==> src/rtl/mod_reduce_25519_pkg.sv <==
// Shared definitions for the GF(2^255-19) reduction block.
//   P_25519        : the field prime 2^255 - 19
//   FOLD_K / TOP_K : fold multipliers (2^256 == 38, 2^255 == 19 mod p)
//   LIMB_W/N_LIMB  : limb width and limb count per 256-bit half
//   CARRY_W        : width of the inter-limb fold carry
//   state_t        : sequencer states
package mod_reduce_25519_pkg;

  localparam logic [255:0] P_25519 = {1'b0, {255{1'b1}}} - 256'd18;

  localparam int FOLD_K  = 38;
  localparam int TOP_K   = 19;
  localparam int LIMB_W  = 16;
  localparam int N_LIMB  = 16;
  localparam int CARRY_W = 7;

  typedef enum logic [1:0] {
    IDLE,
    FOLD1,
    FOLD2,
    SUB
  } state_t;

endpackage

==> src/rtl/mod_reduce_25519_if.sv <==
// Request/result bundle of mod_reduce_25519.
//   start : request, sampled only while the reducer is idle
//   in    : 512-bit unsigned product to reduce
//   out   : canonical residue in mod p (bit 255 always 0)
//   done  : one-cycle pulse, out valid from this cycle
//   busy  : high whenever the reducer is not idle
// master drives the request side, slave is the reducer.
interface mod_reduce_25519_if;

  logic         start;
  logic [511:0] in;
  logic [255:0] out;
  logic         done;
  logic         busy;

  modport master (
    output start,
    output in,
    input  out,
    input  done,
    input  busy
  );

  modport slave (
    input  start,
    input  in,
    output out,
    output done,
    output busy
  );

endinterface

==> src/rtl/mod_reduce_25519_fold_limb.sv <==
// Combinational limb fold for the first reduction pass:
//   {carry_out, sum} = lo + FOLD_K * hi + carry_in
// Ports:
//   lo, hi     : matching limbs of the low and high 256-bit halves
//   carry_in   : carry from the previous limb
//   sum        : folded limb
//   carry_out  : carry into the next limb (at most FOLD_K for 16-bit limbs)
module fold_limb
  import mod_reduce_25519_pkg::*;
#(
  parameter int LIMB_W = mod_reduce_25519_pkg::LIMB_W
) (
  input  logic [LIMB_W-1:0]  lo,
  input  logic [LIMB_W-1:0]  hi,
  input  logic [CARRY_W-1:0] carry_in,
  output logic [LIMB_W-1:0]  sum,
  output logic [CARRY_W-1:0] carry_out
);

  localparam int SUM_W = LIMB_W + CARRY_W;

  logic [SUM_W-1:0] s;

  always_comb begin
    s         = SUM_W'(lo) + SUM_W'(hi) * SUM_W'(FOLD_K) + SUM_W'(carry_in);
    sum       = s[LIMB_W-1:0];
    carry_out = s[SUM_W-1:LIMB_W];
  end

endmodule

==> src/rtl/mod_reduce_25519.sv <==
// Sequential reduction of a 512-bit product modulo p = 2^255 - 19.
//   FOLD1 : one limb per cycle, acc = lo + 38*hi with carry c out of the top
//   FOLD2 : t = acc[254:0] + 19*(acc[255] + 2*c)   (t < 2p)
//   SUB   : out = (t >= p) ? t - p : t, done pulses
// Fixed latency: done rises 18 edges after the accepting edge.
// Ports:
//   clk   : rising-edge clock
//   reset : asynchronous active-low reset
//   bus   : slave side of mod_reduce_25519_if (start/in/out/done/busy)
module mod_reduce_25519
  import mod_reduce_25519_pkg::*;
#(
  parameter int LIMB_W = mod_reduce_25519_pkg::LIMB_W,
  parameter int N_LIMB = mod_reduce_25519_pkg::N_LIMB
) (
  input  logic              clk,
  input  logic              reset,
  mod_reduce_25519_if.slave bus
);

  localparam int CNT_W = $clog2(N_LIMB);

  state_t state, state_nxt;

  logic [511:0]       in_r;
  logic [255:0]       acc;
  logic [CNT_W-1:0]   cnt;
  logic [CARRY_W-1:0] carry;
  logic [255:0]       t_r;
  logic [255:0]       out_r;
  logic               done_r;
  logic               busy_c;

  logic               last_limb;
  int                 limb_base;
  logic [LIMB_W-1:0]  lo_limb;
  logic [LIMB_W-1:0]  hi_limb;
  logic [LIMB_W-1:0]  fold_sum;
  logic [CARRY_W-1:0] fold_carry;

  logic [7:0]         top_cnt;
  logic [12:0]        top_add;
  logic [255:0]       t_nxt;
  logic [255:0]       sub_nxt;

  assign last_limb = (cnt == CNT_W'(N_LIMB - 1));

  // State register
  always_ff @(posedge clk or negedge reset) begin
    if (!reset) state <= IDLE;
    else        state <= state_nxt;
  end

  // Next-state logic
  always_comb begin
    state_nxt = state;
    unique case (state)
      IDLE:    if (bus.start) state_nxt = FOLD1;
      FOLD1:   if (last_limb) state_nxt = FOLD2;
      FOLD2:   state_nxt = SUB;
      SUB:     state_nxt = IDLE;
      default: state_nxt = IDLE;
    endcase
  end

  // Output logic
  always_comb begin
    busy_c = (state != IDLE);
  end

  // Limb selection for the current fold step
  always_comb begin
    limb_base = int'(cnt) * LIMB_W;
    lo_limb   = in_r[limb_base +: LIMB_W];
    hi_limb   = in_r[256 + limb_base +: LIMB_W];
  end

  fold_limb #(
    .LIMB_W (LIMB_W)
  ) u_fold (
    .lo        (lo_limb),
    .hi        (hi_limb),
    .carry_in  (carry),
    .sum       (fold_sum),
    .carry_out (fold_carry)
  );

  // Second fold: bit 255 and the FOLD1 carry (worth 2^256 = 2*2^255)
  // both re-enter at weight 19.
  always_comb begin
    top_cnt = {carry, 1'b0} + 8'(acc[255]);
    top_add = 13'(top_cnt) * 13'(TOP_K);
    t_nxt   = {1'b0, acc[254:0]} + 256'(top_add);
    sub_nxt = (t_r >= P_25519) ? (t_r - P_25519) : t_r;
  end

  // Datapath
  always_ff @(posedge clk or negedge reset) begin
    if (!reset) begin
      in_r   <= '0;
      acc    <= '0;
      cnt    <= '0;
      carry  <= '0;
      t_r    <= '0;
      out_r  <= '0;
      done_r <= 1'b0;
    end else begin
      done_r <= 1'b0;
      unique case (state)
        IDLE: begin
          if (bus.start) begin
            in_r  <= bus.in;
            cnt   <= '0;
            carry <= '0;
          end
        end
        FOLD1: begin
          acc[limb_base +: LIMB_W] <= fold_sum;
          carry                    <= fold_carry;
          cnt                      <= last_limb ? '0 : cnt + 1'b1;
        end
        FOLD2: begin
          t_r <= t_nxt;
        end
        SUB: begin
          out_r  <= sub_nxt;
          done_r <= 1'b1;
        end
        default: ;
      endcase
    end
  end

  assign bus.out  = out_r;
  assign bus.done = done_r;
  assign bus.busy = busy_c;

endmodule

==> src/flat_wrapper.sv <==
// flat-port wrapper written by rule: the top's interface ports become plain ports
module mod_reduce_25519_flat import mod_reduce_25519_pkg::*;
#(
  parameter int LIMB_W = mod_reduce_25519_pkg::LIMB_W,
  parameter int N_LIMB = mod_reduce_25519_pkg::N_LIMB
)
  (clk, reset, bus_start, bus_in, bus_out, bus_done, bus_busy);
  mod_reduce_25519_if bus_i ();
  input  logic clk;
  input  logic reset;
  input wire logic [$bits(bus_i.start)-1:0] bus_start;
  input wire logic [$bits(bus_i.in)-1:0] bus_in;
  output wire logic [$bits(bus_i.out)-1:0] bus_out;
  output wire logic [$bits(bus_i.done)-1:0] bus_done;
  output wire logic [$bits(bus_i.busy)-1:0] bus_busy;
  assign bus_i.start = bus_start;
  assign bus_i.in = bus_in;
  assign bus_out = bus_i.out;
  assign bus_done = bus_i.done;
  assign bus_busy = bus_i.busy;
  mod_reduce_25519 #(.LIMB_W(LIMB_W), .N_LIMB(N_LIMB)) u_core (.clk(clk), .reset(reset), .bus(bus_i));
endmodule
==> config.mk <==
export PLATFORM = asap7
export DESIGN_NAME = mod_reduce_25519_flat
export DESIGN_NICKNAME = d
export VERILOG_FILES = /design/src/rtl/mod_reduce_25519_pkg.sv /design/src/rtl/mod_reduce_25519_if.sv /design/src/rtl/mod_reduce_25519_fold_limb.sv /design/src/rtl/mod_reduce_25519.sv /design/src/flat_wrapper.sv
export SDC_FILE = /design/constraint.sdc
export NUM_CORES = 2
export LEC_CHECK = 0
export ABC_AREA = 1
export BUFFER_PORTS_ARGS = -buffer_cell BUFx2_ASAP7_75t_R
export CAP_MARGIN = 40
export CELL_PAD_IN_SITES_DETAIL_PLACEMENT = 1
export CELL_PAD_IN_SITES_GLOBAL_PLACEMENT = 1
export CORE_ASPECT_RATIO = 0.8
export CORE_MARGIN = 2
export CORE_UTILIZATION = 40
export CORNER = TC
export CTS_CLUSTER_SIZE = 10
export DETAILED_ROUTE_END_ITERATION = 7
export GPL_ROUTABILITY_DRIVEN = 0
export PLACE_DENSITY = 0.76
export SLEW_MARGIN = 20
export SYNTH_ARGS = -nofsm -noshare
export SYNTH_HDL_FRONTEND = slang
export SYNTH_SLANG_ARGS = --single-unit
==> constraint.sdc <==
# times in ps, capacitances in fF
create_clock -name clk -period 1120 [get_ports clk]
set_input_delay 56 -clock clk [delete_from_list [all_inputs] [get_ports clk]]
set_output_delay 56 -clock clk [all_outputs]
set_load 1 [all_outputs]
==> asap7_excerpts/config.mk <==
# From asap7/config.mk (excerpt)
# The design's config.mk overrides what is set with ?=.
export DONT_USE_CELLS          = *x1p*_ASAP7* *xp*_ASAP7*
export DONT_USE_CELLS          += SDF* ICG*
export IO_PLACER_H             ?= M4
export IO_PLACER_V             ?= M5
export PLACE_DENSITY ?= 0.60
export MIN_ROUTING_LAYER       ?= M2
export MIN_CLK_ROUTING_LAYER   ?= M4
export MAX_ROUTING_LAYER       ?= M7
==> asap7_excerpts/tech.lef <==
# From asap7/lef/asap7_tech_1x_201209.lef (excerpt)
LAYER M1
  TYPE ROUTING ;
  DIRECTION VERTICAL ;
  PITCH 0.036 ;
  WIDTH 0.018 ;
END M1
LAYER M2
  TYPE ROUTING ;
  DIRECTION HORIZONTAL ;
  WIDTH 0.018 ;
  PITCH 0.045 0.036 ;
END M2
LAYER M3
  TYPE ROUTING ;
  DIRECTION VERTICAL ;
  PITCH 0.036 ;
  WIDTH 0.018 ;
END M3
LAYER M4
  TYPE ROUTING ;
  DIRECTION HORIZONTAL ;
  PITCH 0.048 ;
  WIDTH 0.024 ;
END M4
LAYER M5
  TYPE ROUTING ;
  DIRECTION VERTICAL ;
  PITCH 0.048 ;
  WIDTH 0.024 ;
END M5
LAYER M6
  TYPE ROUTING ;
  DIRECTION HORIZONTAL ;
  PITCH 0.064 ;
  WIDTH 0.032 ;
END M6
LAYER M7
  TYPE ROUTING ;
  DIRECTION VERTICAL ;
  PITCH 0.064 ;
  WIDTH 0.032 ;
  TYPE ROUTING ;
  DIRECTION VERTICAL ;
END M7
# From asap7/lef/asap7sc7p5t_28_R_1x_220121a.lef (excerpt)
SITE asap7sc7p5t
  CLASS CORE ;
  SIZE 0.054 BY 0.270 ;
END asap7sc7p5t
==> asap7_excerpts/setRC.tcl <==
# From asap7/setRC.tcl (excerpt)
# kohm/um and fF/um, for estimates until the routed wires are extracted.
set_layer_rc -layer M2 -resistance 4.62311E-02 -capacitance 1.84542E-01
set_layer_rc -layer M3 -resistance 3.63251E-02 -capacitance 1.53955E-01
set_layer_rc -layer M4 -resistance 2.03083E-02 -capacitance 1.89434E-01
set_layer_rc -layer M5 -resistance 1.93005E-02 -capacitance 1.71593E-01
set_layer_rc -layer M6 -resistance 1.18619E-02 -capacitance 1.76146E-01
set_layer_rc -layer M7 -resistance 1.25311E-02 -capacitance 1.47030E-01
set_wire_rc -signal -resistance 3.23151E-02 -capacitance 1.73323E-01
set_wire_rc -clock -resistance 5.13971E-02 -capacitance 1.44549E-01
==> asap7_excerpts/cells.lib <==
/* Parts of the Liberty data used for synthesis and timing (excerpt, values as in the source). It
   holds, for a selection of cell families, the type with the most total area after synthesis. It
   also covers part of the worst setup path after layout. Some of that path's arcs have their delay
   table, with only the index points near the path's slews and loads. Where several tables fit an
   arc's edges, the slowest sets its delay; tables that set no delay on this path are left out.
   Further tables are examples, with their first few index points only. Units and nominal
   conditions, the same in each file, are given once. Everything else is left out. */
/* asap7/lib/NLDM/asap7sc7p5t_AO_RVT_TT_nldm_211120.lib.gz */
library (asap7sc7p5t_AO_RVT_TT_nldm_211120) {
  delay_model : table_lookup;
  capacitive_load_unit (1,ff);
  leakage_power_unit : "1pW";
  time_unit : "1ps";
  voltage_unit : "1V";
  nom_temperature : 25;
  nom_voltage : 0.7;
  operating_conditions (PVT_0P7V_25C) {
    process : 1;
    temperature : 25;
    voltage : 0.7;
  }
  lu_table_template (delay_template_7x7_x1) {
    variable_1 : input_net_transition;
    variable_2 : total_output_net_capacitance;
  }
  cell (AO21x1_ASAP7_75t_R) {
    area : 0.08748;
    leakage_power () {
      value : 121.333;
    }
    pin (Y) {
      direction : output;
      function : "(A1 * A2) + (B)";
    }
    pin (A1) {
      direction : input;
      capacitance : 0.556025;
    }
    pin (A2) {
      direction : input;
      capacitance : 0.57002;
    }
    pin (B) {
      direction : input;
      capacitance : 0.570737;
    }
  }
  cell (AOI21x1_ASAP7_75t_R) {
    area : 0.11664;
    pin (Y) {
      direction : output;
      function : "(!A1 * !B) + (!A2 * !B)";
      timing () {
        related_pin : "A1";
        timing_sense : negative_unate;
        timing_type : combinational;
        cell_rise (delay_template_7x7_x1) {
          index_1 ("10, 20, 40");
          index_2 ("2.88, 5.76");
          values ( \
            "19.7324, 31.0021", \
            "22.2574, 33.635", \
            "27.066, 38.7575" \
          );
        }
      }
    }
    pin (A1) {
      direction : input;
      capacitance : 1.11252;
    }
    pin (A2) {
      direction : input;
      capacitance : 0.963289;
    }
    pin (B) {
      direction : input;
      capacitance : 1.13437;
    }
  }
}
/* asap7/lib/NLDM/asap7sc7p5t_INVBUF_RVT_TT_nldm_220122.lib.gz */
library (asap7sc7p5t_INVBUF_RVT_TT_nldm_211120) {
  lu_table_template (delay_template_7x7_x1) {
    variable_1 : input_net_transition;
    variable_2 : total_output_net_capacitance;
  }
  cell (INVx1_ASAP7_75t_R) {
    area : 0.04374;
    leakage_power () {
      value : 51.1588;
    }
    pin (Y) {
      direction : output;
      function : "!A";
      timing () {
        related_pin : "A";
        timing_sense : negative_unate;
        timing_type : combinational;
        cell_rise (delay_template_7x7_x1) {
          index_1 ("40, 80");
          index_2 ("2.88, 5.76");
          values ( \
            "28.2361, 39.9619", \
            "38.7407, 54.3196" \
          );
        }
      }
    }
    pin (A) {
      direction : input;
      capacitance : 0.619928;
    }
  }
}
/* asap7/lib/NLDM/asap7sc7p5t_OA_RVT_TT_nldm_211120.lib.gz */
library (asap7sc7p5t_OA_RVT_TT_nldm_211120) {
  lu_table_template (delay_template_7x7_x1) {
    variable_1 : input_net_transition;
    variable_2 : total_output_net_capacitance;
  }
  cell (OA21x2_ASAP7_75t_R) {
    area : 0.10206;
    pin (Y) {
      direction : output;
      function : "(A1 * B) + (A2 * B)";
      timing () {
        related_pin : "B";
        timing_sense : positive_unate;
        timing_type : combinational;
        when : "(A1 * !A2)";
        cell_rise (delay_template_7x7_x1) {
          index_1 ("10, 20, 40");
          index_2 ("1.44, 2.88");
          values ( \
            "22.9436, 26.6196", \
            "25.2324, 28.9025", \
            "29.2952, 33.0099" \
          );
        }
      }
    }
    pin (A1) {
      direction : input;
      capacitance : 0.554684;
    }
    pin (A2) {
      direction : input;
      capacitance : 0.584891;
    }
    pin (B) {
      direction : input;
      capacitance : 0.572654;
    }
  }
}
/* asap7/lib/NLDM/asap7sc7p5t_SEQ_RVT_TT_nldm_220123.lib */
library (asap7sc7p5t_SEQ_RVT_TT_nldm_220123) {
  power_lut_template (passive_power_template_7x1) {
    variable_1 : input_transition_time;
  }
  cell (DFFASRHQNx1_ASAP7_75t_R) {
    area : 0.37908;
    leakage_power () {
      value : 288.555;
    }
    pin (QN) {
      direction : output;
      function : "IQN";
    }
    pin (CLK) {
      direction : input;
      capacitance : 0.462899;
      internal_power () {
        when : "(!D * !RESETN * !SETN * !QN)";
        rise_power (passive_power_template_7x1) {
          index_1 ("5, 10");
          values ( \
            "0.267014, 0.264108" \
          );
        }
      }
    }
    pin (D) {
      direction : input;
      capacitance : 0.561679;
    }
    pin (RESETN) {
      direction : input;
      capacitance : 0.73979;
    }
    pin (SETN) {
      direction : input;
      capacitance : 1.07945;
    }
    ff (IQN,IQNN) {
      clear : "!SETN";
      clocked_on : "CLK";
      next_state : "!D";
      preset : "!RESETN";
    }
  }
}
/* asap7/lib/NLDM/asap7sc7p5t_SIMPLE_RVT_TT_nldm_211120.lib.gz */
library (asap7sc7p5t_SIMPLE_RVT_TT_nldm_211120) {
  lu_table_template (delay_template_7x7_x1) {
    variable_1 : input_net_transition;
    variable_2 : total_output_net_capacitance;
  }
  cell (AND2x2_ASAP7_75t_R) {
    area : 0.08748;
    pin (Y) {
      direction : output;
      function : "(A * B)";
      timing () {
        related_pin : "B";
        timing_sense : positive_unate;
        timing_type : combinational;
        cell_rise (delay_template_7x7_x1) {
          index_1 ("20, 40, 80");
          index_2 ("1.44, 2.88, 5.76");
          values ( \
            "24.0901, 27.6689, 33.958", \
            "29.1856, 32.8519, 39.2134", \
            "35.9253, 39.6315, 46.0417" \
          );
        }
      }
    }
    pin (A) {
      direction : input;
      capacitance : 0.483326;
    }
    pin (B) {
      direction : input;
      capacitance : 0.526322;
    }
  }
  cell (NOR2x1_ASAP7_75t_R) {
    area : 0.08748;
    leakage_power () {
      value : 82.0628;
    }
    pin (Y) {
      direction : output;
      function : "(!A * !B)";
      timing () {
        related_pin : "A";
        timing_sense : negative_unate;
        timing_type : combinational;
        cell_fall (delay_template_7x7_x1) {
          index_1 ("10, 20, 40");
          index_2 ("0.72, 1.44, 2.88");
          values ( \
            "10.4794, 12.9493, 17.715", \
            "13.661, 16.4268, 21.2972", \
            "18.1092, 21.9899, 28.065" \
          );
        }
      }
    }
    pin (A) {
      direction : input;
      capacitance : 1.00136;
    }
    pin (B) {
      direction : input;
      capacitance : 1.01718;
    }
  }
  cell (XOR2x2_ASAP7_75t_R) {
    area : 0.16038;
    leakage_power () {
      value : 239.295;
    }
    pin (Y) {
      direction : output;
      function : "(A * !B) + (!A * B)";
    }
    pin (A) {
      direction : input;
      capacitance : 0.920837;
    }
    pin (B) {
      direction : input;
      capacitance : 0.972031;
    }
  }
}
# Use of the excerpt's cells after synthesis
# synth_cells_by_type
lib_cell,count,total_area_um2
DFFASRHQNx1,1293,490.150
NOR2x1,1351,118.185
AO21x1,1201,105.063
XOR2x2,402,64.473
INVx1,1062,46.452
AND2x2,260,22.745
OA21x2,220,22.453
AOI21x1,147,17.146
types not in the excerpt (36),2368,246.256
total,8304,1132.924

# Slew, load and delay along the final worst setup path
# Loads are pin plus wire capacitance. Wire resistance can move a delay away from a plain table lookup.
# layout_launch
kind,register to register
launch_clk_at_ps,119.1
# layout_path_arcs
lib_cell,arc,edge_in_out,input_wire_delay_ps,input_slew_ps,fanout,load_cap_fF,cell_delay_ps,t_out_ps
DFFASRHQNx1,CLK to QN,rise to fall,0.0,13.8,2,3.26,71.9,191.0
BUFx6f,A to Y,fall to fall,0.1,41.2,39,48.38,37.9,229.0
NAND2x2,A to Y,fall to rise,19.8,92.8,25,31.76,97.6,346.5
OA22x2,A1 to Y,rise to rise,7.8,168.3,1,1.27,52.2,406.5
OA21x2,B to Y,rise to rise,0.2,15.4,1,0.61,22.1,428.7
AO221x1,A2 to Y,rise to rise,0.0,14.3,1,1.15,30.4,459.2
INVx1,A to Y,rise to fall,0.2,19.0,1,1.60,13.5,472.9
OR3x1,A to Y,fall to fall,0.3,15.6,5,6.09,48.5,521.6
XOR2x2,A to Y,fall to rise,1.2,50.0,1,1.69,44.7,567.5
FAx1,CI to SN,rise to rise,0.2,14.5,2,1.75,55.4,623.1
AND2x2,B to Y,rise to rise,0.1,62.1,3,2.47,35.5,658.7
NOR2x1,B to Y,rise to fall,0.2,17.5,6,4.87,25.3,684.2
[... 3 more ...],--,--,--,--,--,--,--,--
OAI21x1,A1 to Y,fall to rise,0.2,22.6,4,4.59,30.9,798.2
INVx1,A to Y,rise to fall,0.7,49.1,2,2.30,23.5,822.4
NAND2x1,B to Y,fall to rise,0.1,27.3,2,2.10,21.7,844.2
AOI21x1,A2 to Y,rise to fall,0.2,28.0,4,4.08,22.7,867.1
INVx1,A to Y,fall to rise,0.5,40.5,3,3.41,30.4,897.9
AOI21x1,B to Y,rise to fall,0.2,38.6,2,2.34,20.7,918.8
NOR2x1,A to Y,fall to rise,0.2,27.6,2,2.23,21.4,940.4
NOR2x1,A to Y,rise to fall,0.3,27.4,1,1.19,17.4,958.0
AOI21x1,A1 to Y,fall to rise,0.1,17.3,3,3.44,23.6,981.7
XNOR2x2,B to Y,rise to fall,0.4,38.0,16,25.93,78.0,1060.2
NAND2x1,B to Y,fall to rise,16.2,114.8,1,0.68,27.7,1104.1
OA21x2,B to Y,rise to rise,0.1,29.6,1,0.77,25.4,1129.6
# layout_path_end
arrival_ps,1129.7
t_required_ps,1214.2
slack_ps,84.6

==> out/results.txt <==
Status: finished, violations left
Failing checks: max-slew violations
Worst-Margin Slew: 338 ps
Total GRT Usage: 16.2%
Clk buf depth: 4
Vias in the first global route: 91900
Worst setup margin: 84.6 ps
Die Span X: 63.5 µm
Minimum clock period after layout: 1035 ps
Post-Route WL: 47.5 mm
Ant. Diodes: 0
Crit-path leading delay family: simple AND/OR/NAND/NOR gates
Worst hold slack: 10.5 ps
Crit path from: u_core.cnt[0]$_DFFE_PN0P_
Placed instance area: 0.00124 mm²
Sequential area share after synthesis: 43.3%
Grt total ovfl: 0
Mean Syn Cell Area: 0.136 µm²
Buf+Inv Stages, Crit Path: 5
Layout area overhead: 30.0%
Setup Viol. Count Final: 0
Worst hold start: bus_in[291]
Initial Util: 40.4%
Final Instance Area: 0.00147 mm²
Worst min path class: in2reg
Iteration count of the initial detailed-routing pass: 6
Clock transition at path regs: 14 ps
FP Rows: 175
Crit path largest cell delay: 98 ps
Core box area: 0.00281 mm²
Setup TNS: 0 ps
Wire per inst: 3.68 µm
Fin Clk Skew: 18.8 ps
H-tree depth: 4
Vias/cell: 8.13
Largest net degree at the start of global routing: 199
DRT iter0 DRCs: 3476
Slowest cell on the critical path: NAND2x2
Synth warn: 1
Final net count: 12900
Slew headroom: -5.61%
Reg2Reg Launch Point: u_core.cnt[0]$_DFFE_PN0P_
Vias: 105000
WP data arrival: 1130 ps
Clk sink count: 1293
Unrepaired setup endpoints after global routing: no
Die Ht: 51.6 µm
Final Hold Violating Endpoints: 0
Critical path peak fanout: 39
First-pass GRT wire length: 64.0 mm
Post-synthesis instance total: 8304
Die Area: 0.00328 mm²
Clock root cell: BUFx16f
Worst skew pair latency: 129 ps
DRC: 0
Async SR Flop Fraction: 100%
Detail Placement HPWL: 28.6 mm
CP Data Required Time: 1214 ps
Fin. max-slew vios: 25
# Max-Cap Violations: 0
DP Worst Slack: 109 ps
Mapped Area: 0.00113 mm²
Critical path launch point type: flip-flop
CP Class: reg2reg
Number of routed nets with antenna violations: 0
Share of cells above drive strength 1: 34.2%
Post-synthesis register bit count: 1293
Port bufs: 772
Post-cts sizing count: 0
Cts bufs inserted: 155
Crit end category: flip-flop
Cell variety after synth: 44
CTS tree: done
I/O pins: 773
Final worst path period share: 92.4%
Top_reg_cell synth: DFFASRHQNx1
Fmax: 966 MHz
==> area by class of cell <==
class	instances	area, µm²
Tap cell	527	15.4
Clock buffer	158	67.1
Tie cell	1293	56.6
Sequential cell	1293	490
Inverter	1070	47.2
Timing Repair Buffer	3021	230
Fill cell	19600	1330
Multi-Input combinational cell	5546	565
Clock inverter	6	1.08
==> layer usage <==
metal / global-route usage [%] / up-vias / wire, µm
M5: 5.35 / 45 / 2660
M4: 5.89 / 1722 / 7030
M6: 0.0278 / 2 / 31
M7: 0.0890 / - / 9
M1: - / 34200 / -
M2: 36.2 / 57800 / 15300
M3: 32.0 / 11100 / 22400
==> cell usage in the layout, fill, tap and decap left out, types with 228 or more instances in the layout <==
cell and count:
AO21x1 1201, AND3x1 476, TIEHIx1 1293, BUFx2 2923
NOR2x1 1350, XOR2x2 402, AND2x2 260, OAI21x1 228
NAND2x1 344, DFFASRHQNx1 1293, INVx1 1056
==> cell usage after synthesis, types with 2 or more instances <==
cell	instances	area share, %
AO32x1	11	0.11
AOI22x1	19	0.24
AND2x2	260	2.0
BUFx2	372	2.4
AND3x1	476	3.7
AND5x1	149	1.5
INVx3	4	0.026
OAI21x1	228	2.3
NOR2x2	11	0.14
OA21x2	220	2.0
XOR2x2	402	5.7
FAx1	30	0.54
AO21x1	1201	9.3
NAND2x1	344	2.7
BUFx6f	4	0.051
DFFASRHQNx1	1293	43
NAND2x2	5	0.064
OA211x2	26	0.27
INVx1	1062	4.1
BUFx4f	2	0.021
OR5x1	11	0.11
OAI22x1	88	1.1
BUFx12f	6	0.14
INVx2	3	0.015
OA22x2	76	0.98
NOR2x1	1351	10
MAJx2	3	0.035
AO22x1	41	0.47
AO221x1	31	0.40
OR4x1	17	0.15
AOI221x1	6	0.11
AND4x1	185	1.7
OR2x2	5	0.039
XNOR2x2	32	0.45
OR3x1	89	0.69
NOR3x1	29	0.41
NAND3x1	51	0.72
BUFx3	9	0.069
AOI21x1	147	1.5
==> flip-flops by register name, summed over array words and instances (netlist names) <==
| register | cells |
|---|---|
| u_core.bus.out | 256 |
| u_core.cnt | 4 |
| u_core.t_r | 256 |
| u_core.carry | 6 |
| u_core.acc | 256 |
| u_core.in_r | 512 |
| u_core.state | 2 |
| u_core.bus.done | 1 |
==> kinds of logic (layout without fill, tap and decap cells) <==
| group | count (synthesis) | after routing | synth area share (%) |
|---|---|---|---|
| AOI/OAI and AO/OA | 2095 | 2095 | 18.8 |
| and+or+nand+nor | 2984 | 2984 | 24.3 |
| other | 1 | 1293 | 0.00386 |
| adders and majority gates | 33 | 33 | 0.575 |
| buffers and inverters | 1464 | 4255 | 6.83 |
| DFF | 1293 | 1293 | 43.3 |
| xor gates and xnor gates | 434 | 434 | 6.14 |
==> worst register-to-register path: stages, from the launching register on <==
cell and delay, ps:
DFFASRHQNx1 72, BUFx6f 38, NAND2x2 117, OA22x2 60
OA21x2 22, AO221x1 30, INVx1 14, OR3x1 49
XOR2x2 46, FAx1 56, AND2x2 36, NOR2x1 26
AO21x1 42, NOR2x1 22, INVx1 18, OAI21x1 31
INVx1 24, NAND2x1 22, AOI21x1 23, INVx1 31
AOI21x1 21, NOR2x1 22, NOR2x1 18, AOI21x1 24
XNOR2x2 78, NAND2x1 44, OA21x2 25
==> path summary, 6_finish.rpt <==
kind / cells past startpoint / end / slack, ps
max in group asynchronous: 8 / u_core.in_r[320]$_DFFE_PN0P_ / 766
min in group asynchronous: 5 / u_core.in_r[214]$_DFFE_PN0P_ / 23
worst min-delay path: 5 / u_core.in_r[291]$_DFFE_PN0P_ / 10
worst max-delay path: 26 / u_core.acc[14]$_DFFE_PN0P_ / 85
worst max register to register: 26 / u_core.acc[14]$_DFFE_PN0P_ / 85
worst min register to register: 1 / u_core.bus.out[36]$_DFFE_PN0P_ / 57
==> stage by stage <==
stage                     utilization (%)  instances
final                                52.5      12900
after global routing                 52.5      12900
after CTS                            52.3      12900
after detailed placement             44.3      10600
after global placement               44.2      10600
after floorplan                         -       9596
==> what timing repair did <==
item	CTS	global route
hold endpoints to repair	653	2
setup buffers	0	0
hold buffers	2150	2
Power is not shown: default switching activity piles up to over one toggle a cycle in this logic, so the estimate is an artifact.
